**config.mk**
```make
export PLATFORM = ihp-sg13g2
export DESIGN_NAME = sddac_osr
export DESIGN_NICKNAME = d
export VERILOG_FILES = /design/src/rtl/sddac_osr.sv
export SDC_FILE = /design/constraint.sdc
export NUM_CORES = 1
export LEC_CHECK = 0
export BUFFER_PORTS_ARGS = -buffer_cell sg13g2_buf_2
export CORE_ASPECT_RATIO = 1.75
export CORE_MARGIN = 20
export CORE_UTILIZATION = 40
export DETAILED_ROUTE_END_ITERATION = 8
export GPL_TIMING_DRIVEN = 0
export SLEW_MARGIN = 20
export SYNTH_ARGS = -nofsm -noshare
export SYNTH_HDL_FRONTEND = slang
export SYNTH_SLANG_ARGS = --single-unit
export TNS_END_PERCENT = 1
```
**constraint.sdc**
```tcl
create_clock -name clk -period 2.2 [get_ports clk]
set_clock_uncertainty 0.15 [all_clocks]
set_input_delay 0.55 -clock clk [delete_from_list [all_inputs] [get_ports clk]]
set_output_delay 0.55 -clock clk [all_outputs]
set_load 0.01 [all_outputs]
```
**src/rtl/sddac_osr.sv**
```systemverilog
// Oversampling 1-bit sigma-delta DAC core: 1-deep sample buffer, OSR tick
// counter, 1st/2nd-order saturating modulator with optional LFSR dither.
// Ports: clk, rst (async, active-high), en (tick enable),
//        in_valid/in_data/in_ready (sample handshake), sd_out (1 = +FS),
//        clr_flags, overload (sticky saturation), underrun (sticky starvation).
module sddac_osr #(
    parameter int IN_W      = 16,
    parameter int ORDER     = 2,
    parameter int OSR       = 64,
    parameter int DITHER_EN = 0
) (
    input  logic            clk,
    input  logic            rst,
    input  logic            en,
    input  logic            in_valid,
    input  logic [IN_W-1:0] in_data,
    output logic            in_ready,
    output logic            sd_out,
    input  logic            clr_flags,
    output logic            overload,
    output logic            underrun
);

    localparam int CW = (OSR > 1) ? $clog2(OSR) : 1;
    localparam int W1 = IN_W + 2;
    localparam int W2 = IN_W + 4;
    // Wide enough that no intermediate sum can wrap before saturation.
    localparam int SW = IN_W + 6;

    localparam logic [CW-1:0] LAST = CW'(OSR - 1);
    localparam logic signed [SW-1:0] FS_W  = SW'(1 <<< (IN_W - 1));
    localparam logic signed [SW-1:0] ONE_W = SW'(1);
    localparam logic [W1-1:0] S1_MAX = {1'b0, {(W1-1){1'b1}}};
    localparam logic [W1-1:0] S1_MIN = {1'b1, {(W1-1){1'b0}}};
    localparam logic [W2-1:0] S2_MAX = {1'b0, {(W2-1){1'b1}}};
    localparam logic [W2-1:0] S2_MIN = {1'b1, {(W2-1){1'b0}}};
    localparam logic [15:0] LFSR_SEED = 16'hACE1;

    logic [CW-1:0]   osr_cnt;
    logic            buf_full;
    logic [IN_W-1:0] buf_data;
    logic [IN_W-1:0] cur_sample;
    logic [W1-1:0]   s1;
    logic [W2-1:0]   s2;
    logic [15:0]     lfsr;

    logic consume;
    logic accept;
    logic q;
    logic lfsr_fb;

    logic signed [SW-1:0] s1_ext, s2_ext, x_w, fb_w, dith_w;
    logic signed [SW-1:0] sum1, sum2;
    logic [SW-W1:0]       hi1;
    logic [SW-W2:0]       hi2;
    logic                 clip1, clip2;
    logic [W1-1:0]        s1_nxt;
    logic [W2-1:0]        s2_nxt;

    assign consume  = en && (osr_cnt == LAST);
    assign in_ready = !buf_full || consume;
    assign accept   = in_valid && in_ready;

    // Quantiser looks at the last stage's current sign.
    assign q = (ORDER == 2) ? ~s2[W2-1] : ~s1[W1-1];

    // Taps 16,14,13,11 of the Fibonacci form map to bits 0,2,3,5.
    assign lfsr_fb = lfsr[0] ^ lfsr[2] ^ lfsr[3] ^ lfsr[5];

    always_comb begin
        s1_ext = {{(SW-W1){s1[W1-1]}}, s1};
        s2_ext = {{(SW-W2){s2[W2-1]}}, s2};
        fb_w   = q ? FS_W : -FS_W;
        dith_w = '0;
        if (DITHER_EN != 0) begin
            dith_w = lfsr[0] ? ONE_W : -ONE_W;
        end
        x_w  = {{(SW-IN_W){cur_sample[IN_W-1]}}, cur_sample};
        x_w  = x_w + dith_w;
        sum1 = s1_ext + x_w - fb_w;
        sum2 = s2_ext + s1_ext - (fb_w <<< 1);

        // Out of range when the bits above the integrator's sign disagree.
        hi1   = sum1[SW-1:W1-1];
        hi2   = sum2[SW-1:W2-1];
        clip1 = !((&hi1) || !(|hi1));
        clip2 = !((&hi2) || !(|hi2)) && (ORDER == 2);

        s1_nxt = sum1[W1-1:0];
        if (clip1) begin
            s1_nxt = sum1[SW-1] ? S1_MIN : S1_MAX;
        end
        s2_nxt = '0;
        if (ORDER == 2) begin
            s2_nxt = sum2[W2-1:0];
            if (clip2) begin
                s2_nxt = sum2[SW-1] ? S2_MIN : S2_MAX;
            end
        end
    end

    always_ff @(posedge clk or posedge rst) begin
        if (rst) begin
            osr_cnt    <= '0;
            buf_full   <= 1'b0;
            buf_data   <= '0;
            cur_sample <= '0;
            s1         <= '0;
            s2         <= '0;
            lfsr       <= LFSR_SEED;
            sd_out     <= 1'b0;
            overload   <= 1'b0;
            underrun   <= 1'b0;
        end else begin
            if (accept) begin
                buf_full <= 1'b1;
                buf_data <= in_data;
            end else if (consume) begin
                buf_full <= 1'b0;
            end

            if (consume && buf_full) begin
                cur_sample <= buf_data;
            end

            if (en) begin
                osr_cnt <= (osr_cnt == LAST) ? '0 : osr_cnt + CW'(1);
                s1      <= s1_nxt;
                s2      <= s2_nxt;
                lfsr    <= {lfsr_fb, lfsr[15:1]};
                sd_out  <= q;
            end

            // A new event in the same cycle beats the clear.
            overload <= (en && (clip1 || clip2)) || (overload && !clr_flags);
            underrun <= (consume && !buf_full) || (underrun && !clr_flags);
        end
    end

endmodule

```
==> impl_metrics.py, run 1 <==
metrics = {
    "die": {
        "start_util_pct": 40.76,
        "rows": 57,
        "tapCellCount": 0,
        "pin_count": 25,
        "coreArea_mm2": 0.02679,
        "die_y_um": 258.6,
        "dieArea_mm2": 0.04264,
        "dieWidth_um": 164.9,
    },
    "setup_path": {
        "required_ns": 2.21,
        "cp_slowest_cell": "dfrbpq_1",
        "arrival_ns": 2.40,
        "cp_max_fo": 8,
        "cp_cell_sequence": "buf_8 > buf_16 > xnor2_1 > buf_2 > a21oi_2 > buf_1 > nor3_2 > o21ai_1 > a221oi_1 > buf_1 > o21ai_1 > nand3_1 > buf_2 > nand3_1 > and4_1 > xor2_1 > mux2_1 > nor3_2",
        "crit_path_max_incr_delay_ns": 0.19,
        "worstRegToRegCells": 18,
        "critical_path_class": "reg -> reg",
        "start_kind": "flip-flop",
        "end_kind": "flip-flop",
    },
    "clock_tree": {
        "cts_buffer_depth": 2,
        "path_clk_slew_ns": 0.03,
        "cts_tree": "done",
        "htree_levels": 4,
        "numCtsBuffers": 17,
        "cts.hold.buffers_added": 0,
        "cts_sinks": 80,
        "clk_latency_ns": 0.30,
        "root_buffer": "buf_8",
    },
    "yosys": {
        "synth_warnings": 1,
        "yosysMostFrequentCell": "o21ai_1",
        "ys.flop_type": "dfrbpq_1",
        "synth.avg_cell_area_um2": 14.64,
        "syn_nets": 767,
        "synth_seq_cells": 80,
        "synth.area.top_cells": "dfrbpq_1 36%, xnor2_1 7.3%, o21ai_1 7.1%",
        "syn_inst": 746,
        "netlist_area_mm2": 0.01092,
        "synthDistinctLibCells": 36,
        "netlist_top_cells_count": "85 x o21ai_1, 80 x dfrbpq_1, 64 x nor2_1",
        "synth_top_area_cell": "dfrbpq_1",
        "seq_area_frac_synth_pct": 35.89,
        "synth_top_cell_area_share_pct": 35.89,
    },
    "final_layout": {
        "antenna_cells": 0,
        "fin_cells": 936,
        "area_growth_pct": 24.26,
        "layout-drive-gt1-share_pct": 15.60,
        "final_nets": 959,
    },
    "place": {
        "gp_congestion": 0.4898,
        "dp_hpwl_um": 17980,
        "dp_cells": 817,
        "port-buffer-count": 24,
        "place_ws_ns": -0.8618,
    },
    "timing": {
        "drv_slew": 0,
        "worst_slack_ns": -0.1866,
        "finalWorstPathRequiredPeriod_ns": 2.387,
        "max_slew_margin_pct": 88.53,
        "final-hold-violation-count": 0,
        "worstMarginPinSlew_ns": 0.2876,
        "max_freq_ghz": 0.4190,
        "rsz0062_at_grt": "true",
        "drv_fanout": 1,
        "setup_violations": 21,
        "fin_crit_sh_pct": 108.5,
    },
    "global_routing": {
        "grt_pass1_vias": 5671,
        "grt.total_usage_pct": 8.459,
        "grt_max_degree": 17,
        "grt_first_pass_wirelength_um": 39760,
        "antenna_found_initial": 0,
        "grt_remaining_overflow": 0,
    },
    "detailed_routing": {
        "wirelength_um": 25800,
        "ant_nets": 0,
        "dr.pass1.iters": 4,
        "drc_errors": 0,
        "avgViaCountPerCell": 6.637,
        "drt-initial-drc-count": 434,
        "wl_per_cell_um": 27.56,
        "vias": 6212,
    },
    "worst_hold_path": {
        "holdPathStages": 1,
        "min_path_type": "reg -> reg",
    },
    "power": {
        "p_per_area_mw_per_mm2": 709.9,
        "p_leak_uw": 0.9284,
        "p_total_uw": 9632,
        "vdd_ir_drop_max_mv": 9.044,
    },
    "status": {
        "run_status": "finished with violations",
        "violations": "fanout limit, setup timing",
    },
    "run": {
        "cap_viol_max_count": 0,
    },
}
==> worst max-delay path: cells and delay by family, from the launching register on <==
| kind | cells | cell delay (ns) |
|---|---|---|
| DFF | 1 | 0.19 |
| AOI/OAI and AO/OA | 4 | 0.40 |
| muxes | 1 | 0.19 |
| buffers and inverters | 6 | 0.59 |
| and+or+nand+nor | 5 | 0.46 |
| xor gates and xnor gates | 2 | 0.28 |
==> sequential cells by signal, summed over array words and instances, names as in the netlist <==
signal,flops
osr_cnt,6
buf_data,16
overload,1
underrun,1
sd_out,1
s1,18
s2,20
buf_full,1
cur_sample,16
==> layout make-up <==
cell class,instances,area (um2)
clock buffers,17,749.3
flip-flops and latches,80,3934
fillers,1523,13220
repair buffers,180,1794
multi-input cells,564,6062
inverters,41,226.8
plain buffers,54,802.0
==> final timing paths <==
check | startpoint | endpoint | slack [ns]
max | s1[7]$_DFFE_PP0P_ | s1[14]$_DFFE_PP0P_ | -0.19
min | osr_cnt[2]$_DFFE_PP0P_ | osr_cnt[2]$_DFFE_PP0P_ | 0.13
max reg2reg | s1[7]$_DFFE_PP0P_ | s1[14]$_DFFE_PP0P_ | -0.19
min reg2reg | osr_cnt[2]$_DFFE_PP0P_ | osr_cnt[2]$_DFFE_PP0P_ | 0.13
max in group asynchronous | rst | s2[4]$_DFFE_PP0P_ | 0.86
min in group asynchronous | rst | osr_cnt[5]$_DFFE_PP0P_ | 0.49
==> power breakdown <==
group          internal (uW)  switching (uW)  total, uW
Sequential              2630             232       2860
Combinational           2490            2700       5190
Clock                   1090             491       1580
Total                   6210            3430       9630
==> stage by stage <==
step	hold slack (ns)	TNS, ns	cell area (um2)	util (%)
finish	0.1302	-1.921	13570	50.65
global route	0.1384	-6.508	13570	50.65
CTS	0.1348	-0.8923	13350	49.83
detailed placement	0.1248	-21.16	11480	42.86
global placement	0.1211	-4.281	11140	41.58
floorplan	0.1091	0	10920	-
==> metal layers <==
layer	track usage [%]	vias up	routed length, um
Metal1	-	3002	-
Metal2	25.18	2895	14640
Metal3	9.465	315	8432
Metal4	1.026	0	2723
Metal5	0	-	0
==> what timing repair did <==
| item | 4_1_cts | 5_1_grt |
|---|---|---|
| gates resized for setup | 74 | 28 |
| setup buffers | 113 | 13 |
| setup endpoints to repair | 39 | 47 |
| pin swaps | 58 | 37 |
==> cell families after synthesis <==
kind of cell,Yosys count,synth area share (%)
simple gates,254,20.11
compound gates,198,18.17
buf+inv,102,9.738
flops,80,35.89
xor+xnor,76,10.10
mux,36,5.982
==> cell usage in the layout, fill, tap and decap left out, types with 3 or more instances in the layout <==
cell type,n
buf_1,150
o21ai_1,85
dfrbpq_1,72
nor2_1,63
xnor2_1,55
nand2_1,51
a21oi_1,48
buf_2,42
inv_1,39
mux2_1,36
buf_16,26
buf_8,24
xor2_1,21
nand3_1,21
a22oi_1,21
nand2b_1,20
nor3_1,20
and2_1,16
or2_1,15
a21oi_2,15
a21o_1,15
a221oi_1,13
buf_4,9
dfrbpq_2,8
nor3_2,7
or3_1,6
nor2b_1,6
nand4_1,5
nor2_2,5
and3_1,4
nand2_2,4
and4_1,3
(Power assumes the default switching activity.)
==> run 2: changes to the inputs <==
--- a/config.mk
+++ b/config.mk
@@ -5,6 +5,7 @@
 export SDC_FILE = /design/constraint.sdc
 export NUM_CORES = 1
 export LEC_CHECK = 0
+export ABC_AREA = 1
 export BUFFER_PORTS_ARGS = -buffer_cell sg13g2_buf_2
 export CORE_ASPECT_RATIO = 1.75
 export CORE_MARGIN = 20
==> impl_metrics.py, run 2 <==
metrics = {
    "final_layout": {
        "max_flop_register": "s2",
        "reg.largest.list": "s2 (20), s1 (18)",
        "regArea_mm2": 0.003934,
        "mostFrequentLayoutCells": "165 x buf_1, 122 x nand2_1, 99 x inv_1, 72 x dfrbpq_1, 66 x nor2_1",
        "layout-drive-gt1-share_pct": 15.93,
        "largest_reg_flops": 20,
        "final_common_cell": "buf_1",
        "fin_area_mm2": 0.01214,
        "fillers": 1370,
        "area_growth_pct": 26.70,
        "multi_input_area_mm2": 0.004912,
        "final_nets": 952,
        "antenna_cells": 0,
        "finish.utilization_pct": 51.94,
    },
    "detailed_routing": {
        "ant_nets": 0,
        "vias": 5334,
        "wirelength_um": 20720,
        "wirelength_metal2_um": 12330,
        "metal3WireLength_um": 6694,
        "dr_wl_metal4_um": 1648,
        "wl_per_cell_um": 22.31,
        "drc_errors": 0,
        "drt-initial-drc-count": 334,
        "highest_layer": "Metal5",
        "avgViaCountPerCell": 5.742,
        "dr.pass1.iters": 5,
    },
    "setup_path": {
        "cp_slowest_cell": "dfrbpq_2",
        "end_kind": "flip-flop",
        "start_kind": "flip-flop",
        "crit_path_max_incr_delay_ns": 0.20,
        "worstRegToRegCells": 29,
        "required_ns": 2.22,
        "cp_max_fo": 8,
        "arrival_ns": 2.52,
        "critical_path_class": "reg -> reg",
        "cp_common_cell": "nand2_2",
    },
    "yosys": {
        "netlist_top_cells_count": "143 x nand2_1, 101 x inv_1, 80 x dfrbpq_1",
        "synth_seq_cells": 80,
        "synth_warnings": 1,
        "ys.flop_type": "dfrbpq_1",
        "synth.area.top_cells": "dfrbpq_1 41%, nand2_1 11%, xor2_1 5.9%",
        "seq_area_frac_synth_pct": 40.91,
        "syn_nets": 740,
        "netlist_area_mm2": 0.009580,
        "synth_top_area_cell": "dfrbpq_1",
        "synth.avg_cell_area_um2": 13.32,
        "synthDistinctLibCells": 28,
        "syn_inst": 719,
        "yosysMostFrequentCell": "nand2_1",
        "synth_top_cell_area_share_pct": 40.91,
    },
    "timing": {
        "hold_ws_ns": 0.1284,
        "setup_violations": 38,
        "max_freq_ghz": 0.3999,
        "finalWorstPathRequiredPeriod_ns": 2.501,
        "final-hold-violation-count": 0,
        "max_slew_margin_pct": 88.69,
        "drv_slew": 0,
        "drv_fanout": 1,
        "fin_crit_sh_pct": 113.7,
        "worst_slack_ns": -0.3008,
        "worstMarginPinSlew_ns": 0.2836,
        "rsz0062_at_grt": "true",
    },
    "global_routing": {
        "antenna_found_initial": 0,
        "grt_remaining_overflow": 0,
        "grt_pass1_vias": 4969,
        "grt.total_usage_pct": 7.679,
        "grt_first_pass_wirelength_um": 32440,
        "grt_max_degree": 17,
    },
    "clock_tree": {
        "numCtsBuffers": 17,
        "clk_latency_ns": 0.30,
        "cts_sinks": 80,
        "cts_tree": "done",
        "cts_buffer_depth": 2,
        "path_clk_slew_ns": 0.03,
        "htree_levels": 4,
        "cts.hold.buffers_added": 0,
        "root_buffer": "buf_8",
    },
    "place": {
        "dp_hpwl_um": 14220,
        "placed_area_mm2": 0.01001,
        "port-buffer-count": 23,
        "gp_congestion": 0.4943,
    },
    "die": {
        "start_util_pct": 41.00,
        "coreArea_mm2": 0.02337,
        "die_y_um": 244.7,
        "rows": 53,
        "pin_count": 25,
        "tapCellCount": 0,
        "dieWidth_um": 157.0,
        "dieArea_mm2": 0.03842,
    },
    "worst_hold_path": {
        "min_path_type": "reg -> reg",
        "holdPathStages": 1,
    },
    "status": {
        "run_status": "finished with violations",
        "violations": "fanout limit, setup timing",
    },
    "run": {
        "cap_viol_max_count": 0,
    },
}
run 2: cell count changes after synthesis, sizes merged, moves of 36 or more:
cell	previous run	this run
buf	61	20
o21ai	85	41
nand2	55	183
inv	41	103
mux2	36	0
run 2: final cells by class:
class / instances / share of cell area (%)
Timing Repair Buffer: 195 / 14.10
Inverter: 103 / 4.679
Buffer: 20 / 2.182
Multi-Input combinational cell: 514 / 40.46
Clock buffer: 17 / 6.173
Sequential cell: 80 / 32.41
run 2: per-layer routing:
layer	GRT usage, %	up-vias
Metal5	0	-
Metal4	0.6446	3
Metal3	8.820	212
Metal2	22.99	2378
Metal1	-	2741
run 2: critical path, delay by kind of cell, from the launching register on:
| kind | cells | cell delay, ns |
|---|---|---|
| compound gates | 3 | 0.28 |
| buf+inv | 5 | 0.39 |
| flops | 1 | 0.20 |
| simple gates | 21 | 1.37 |
run 2: cell families (layout without fill, tap and decap cells):
logic type,after synthesis,after routing,synth area share [%]
AO/OA/AOI/OAI,107,107,10.62
flip-flops,80,80,40.91
AND/OR/NAND/NOR,334,334,28.54
XOR/XNOR,73,73,11.06
buffers and inverters,125,335,8.864
run 2: what timing repair did:
item                       4_1_cts  5_1_grt
setup buffers                  154       20
setup endpoints to repair       38       39
pin swaps                       33       27
gates resized for setup         54       16
run 2: per-stage QoR:
stage	setup TNS (ns)	cells	setup WS, ns
after detailed placement	-16.18	772	-0.7263
after global placement	-6.735	742	-0.2645
after global routing	-16.25	929	-0.4758
after floorplan	0	719	0.07088
final	-9.086	929	-0.3008
after CTS	-5.302	927	-0.1964
run 2: path summary, 6_finish.rpt:
check,slack (ns),end,from
setup / recovery,-0.30,s2[4]$_DFFE_PP0P_,s2[0]$_DFFE_PP0P_
hold / removal,0.13,osr_cnt[5]$_DFFE_PP0P_,osr_cnt[5]$_DFFE_PP0P_
setup reg to reg,-0.30,s2[4]$_DFFE_PP0P_,s2[0]$_DFFE_PP0P_
hold reg to reg,0.13,osr_cnt[5]$_DFFE_PP0P_,osr_cnt[5]$_DFFE_PP0P_
max in group asynchronous,0.66,buf_data[9]$_DFFE_PP0P_,rst
min in group asynchronous,0.52,s2[4]$_DFFE_PP0P_,rst
Power of run 2 is not shown: default switching activity piles up to over one toggle a cycle in this logic, so the estimate is an artifact.
==> run 3: changes to the inputs <==
--- a/config.mk
+++ b/config.mk
@@ -12,6 +12,7 @@
 export CORE_UTILIZATION = 40
 export DETAILED_ROUTE_END_ITERATION = 8
 export GPL_TIMING_DRIVEN = 0
+export PLACE_DENSITY_LB_ADDON = 0.3
 export SLEW_MARGIN = 20
 export SYNTH_ARGS = -nofsm -noshare
 export SYNTH_HDL_FRONTEND = slang
==> impl_metrics.py, run 3 (synthesis results as in run 2) <==
metrics = {
    "setup_path": {
        "cp_max_fo": 3,
        "cp_cell_sequence": "buf_8 > xnor2_1 > xnor2_1 > nand2_1 > o21ai_1 > nand3_1 > nand2_1 > nand3_1 > o21ai_1 > nand3_1 > nand2b_1 > nand3_1 > nand2_1 > nand3_1 > nand2b_1 > nand2_1 > nand2_1 > nand2_1 > xnor2_1 > nand2_1 > nand2_2 > nand2_2",
        "critPathBufInv": 1,
        "reg2reg_slack_ns": -0.21,
        "start_kind": "flip-flop",
        "critPathTopFamily": "simple AND/OR/NAND/NOR gates",
        "cp_slowest_cell": "dfrbpq_2",
        "reg2reg_to": "s1[16]$_DFFE_PP0P_",
        "cp_common_cell": "nand2_1",
        "arrival_ns": 2.44,
        "required_ns": 2.23,
        "crit_path_max_incr_delay_ns": 0.21,
        "worstRegToRegCells": 22,
        "critical_path_class": "reg -> reg",
        "r2r-start": "s1[3]$_DFFE_PP0P_",
        "end_kind": "flip-flop",
    },
    "die": {
        "coreArea_mm2": 0.02337,
        "die_y_um": 244.7,
        "pin_count": 25,
        "start_util_pct": 41.00,
        "dieArea_mm2": 0.03842,
        "rows": 53,
        "dieWidth_um": 157.0,
        "tapCellCount": 0,
    },
    "final_layout": {
        "largest_reg_flops": 20,
        "max_flop_register": "s2",
        "area_growth_pct": 23.67,
        "final_nets": 894,
        "reg.largest.list": "s2 (20), s1 (18)",
        "layout-drive-gt1-share_pct": 17.68,
        "final_common_cell": "nand2_1",
        "mostFrequentLayoutCells": "115 x nand2_1, 108 x buf_1, 100 x inv_1, 75 x dfrbpq_1, 68 x nand2_2",
        "antenna_cells": 0,
    },
    "clock_tree": {
        "cts_tree": "done",
        "clk_latency_ns": 0.29,
        "cts_buffer_depth": 2,
        "numCtsBuffers": 17,
        "root_buffer": "buf_8",
        "cts_sinks": 80,
        "path_clk_slew_ns": 0.03,
        "cts.hold.buffers_added": 0,
        "htree_levels": 4,
    },
    "global_routing": {
        "grt_max_degree": 17,
        "grt.total_usage_pct": 6.818,
        "antenna_found_initial": 0,
        "grt_first_pass_wirelength_um": 29530,
        "grt_remaining_overflow": 0,
        "grt_pass1_vias": 4642,
    },
    "detailed_routing": {
        "drt-initial-drc-count": 284,
        "dr.pass1.iters": 4,
        "wl_per_cell_um": 20.85,
        "ant_nets": 0,
        "drc_errors": 0,
        "vias": 4735,
        "avgViaCountPerCell": 5.436,
        "wirelength_um": 18160,
    },
    "status": {
        "run_status": "finished with violations",
        "violations": "fanout limit, setup timing",
    },
    "timing": {
        "worstMarginPinSlew_ns": 0.2463,
        "setup_tns_ns": -5.307,
        "worst_slack_ns": -0.2066,
        "rsz0062_at_grt": "true",
        "drv_slew": 0,
        "finalWorstPathRequiredPeriod_ns": 2.407,
        "max_freq_ghz": 0.4155,
        "final-hold-violation-count": 0,
        "fin_crit_sh_pct": 109.4,
        "drv_fanout": 1,
        "setup_violations": 38,
        "max_slew_margin_pct": 90.18,
    },
    "worst_hold_path": {
        "min_path_type": "reg -> reg",
        "hold_path_startpoint": "osr_cnt[5]$_DFFE_PP0P_",
        "worstHoldEndpoint": "osr_cnt[5]$_DFFE_PP0P_",
        "holdPathStages": 1,
    },
    "place": {
        "dp_hpwl_um": 13050,
        "gp_congestion": 0.4900,
        "port-buffer-count": 23,
    },
    "run": {
        "cap_viol_max_count": 0,
    },
}
==> run 3: cell types whose count changed in the layout (fill, tap and decap cells not counted), sizes merged <==
cell,previous run,this run
buf,230,172
==> run 3: worst max-delay path by stage <==
stage / from / end / cells after the start
floorplan: s1[3]$_DFFE_PP0P_ / s1[10]$_DFFE_PP0P_ / 23
global placement: s1[0]$_DFFE_PP0P_ / s2[1]$_DFFE_PP0P_ / 26
detailed placement: s1[0]$_DFFE_PP0P_ / s2[5]$_DFFE_PP0P_ / 28
CTS: s1[3]$_DFFE_PP0P_ / s2[5]$_DFFE_PP0P_ / 29
global route: s1[3]$_DFFE_PP0P_ / s1[9]$_DFFE_PP0P_ / 25
finish: s1[3]$_DFFE_PP0P_ / s1[16]$_DFFE_PP0P_ / 22
==> run 3: area by class of cell <==
class                      instances  area [um2]
multi-input combinational        514        4952
fill                            1374       11520
buffer                            20       295.7
sequential                        80        3928
inverter                         103       569.7
timing repair buffer             137        1354
clock buffer                      17       749.3
==> run 3: per-stage QoR <==
| step | setup WS, ns | hold slack (ns) | std cells | area, um2 | util [%] |
|---|---|---|---|---|---|
| final | -0.2066 | 0.1271 | 871 | 11850 | 50.70 |
| after floorplan | 0.07088 | 0.1084 | 719 | 9582 | - |
| after global routing | -0.4057 | 0.1448 | 871 | 11850 | 50.70 |
| after CTS | -0.1627 | 0.1321 | 872 | 11760 | 50.32 |
| after detailed placement | -0.7493 | 0.1249 | 772 | 10010 | 42.83 |
| after global placement | -0.2899 | 0.1186 | 742 | 9791 | 41.90 |
==> run 3: metal layers <==
metal / up-vias / global-route usage (%) / routed length [um]
Metal1: 2611 / - / -
Metal2: 1981 / 20.16 / 10780
Metal3: 143 / 8.347 / 6210
Metal4: 0 / 0.1552 / 1168
Metal5: - / 0 / 0
==> run 3: timing repair <==
action / 4_1_cts / 5_1_grt
pin swaps: 30 / 23
setup endpoints to repair: 38 / 39
cloned: 0 / 0
gates resized for setup: 62 / 22
setup buffers: 94 / 11
Power of run 3 is left out for the same reason.
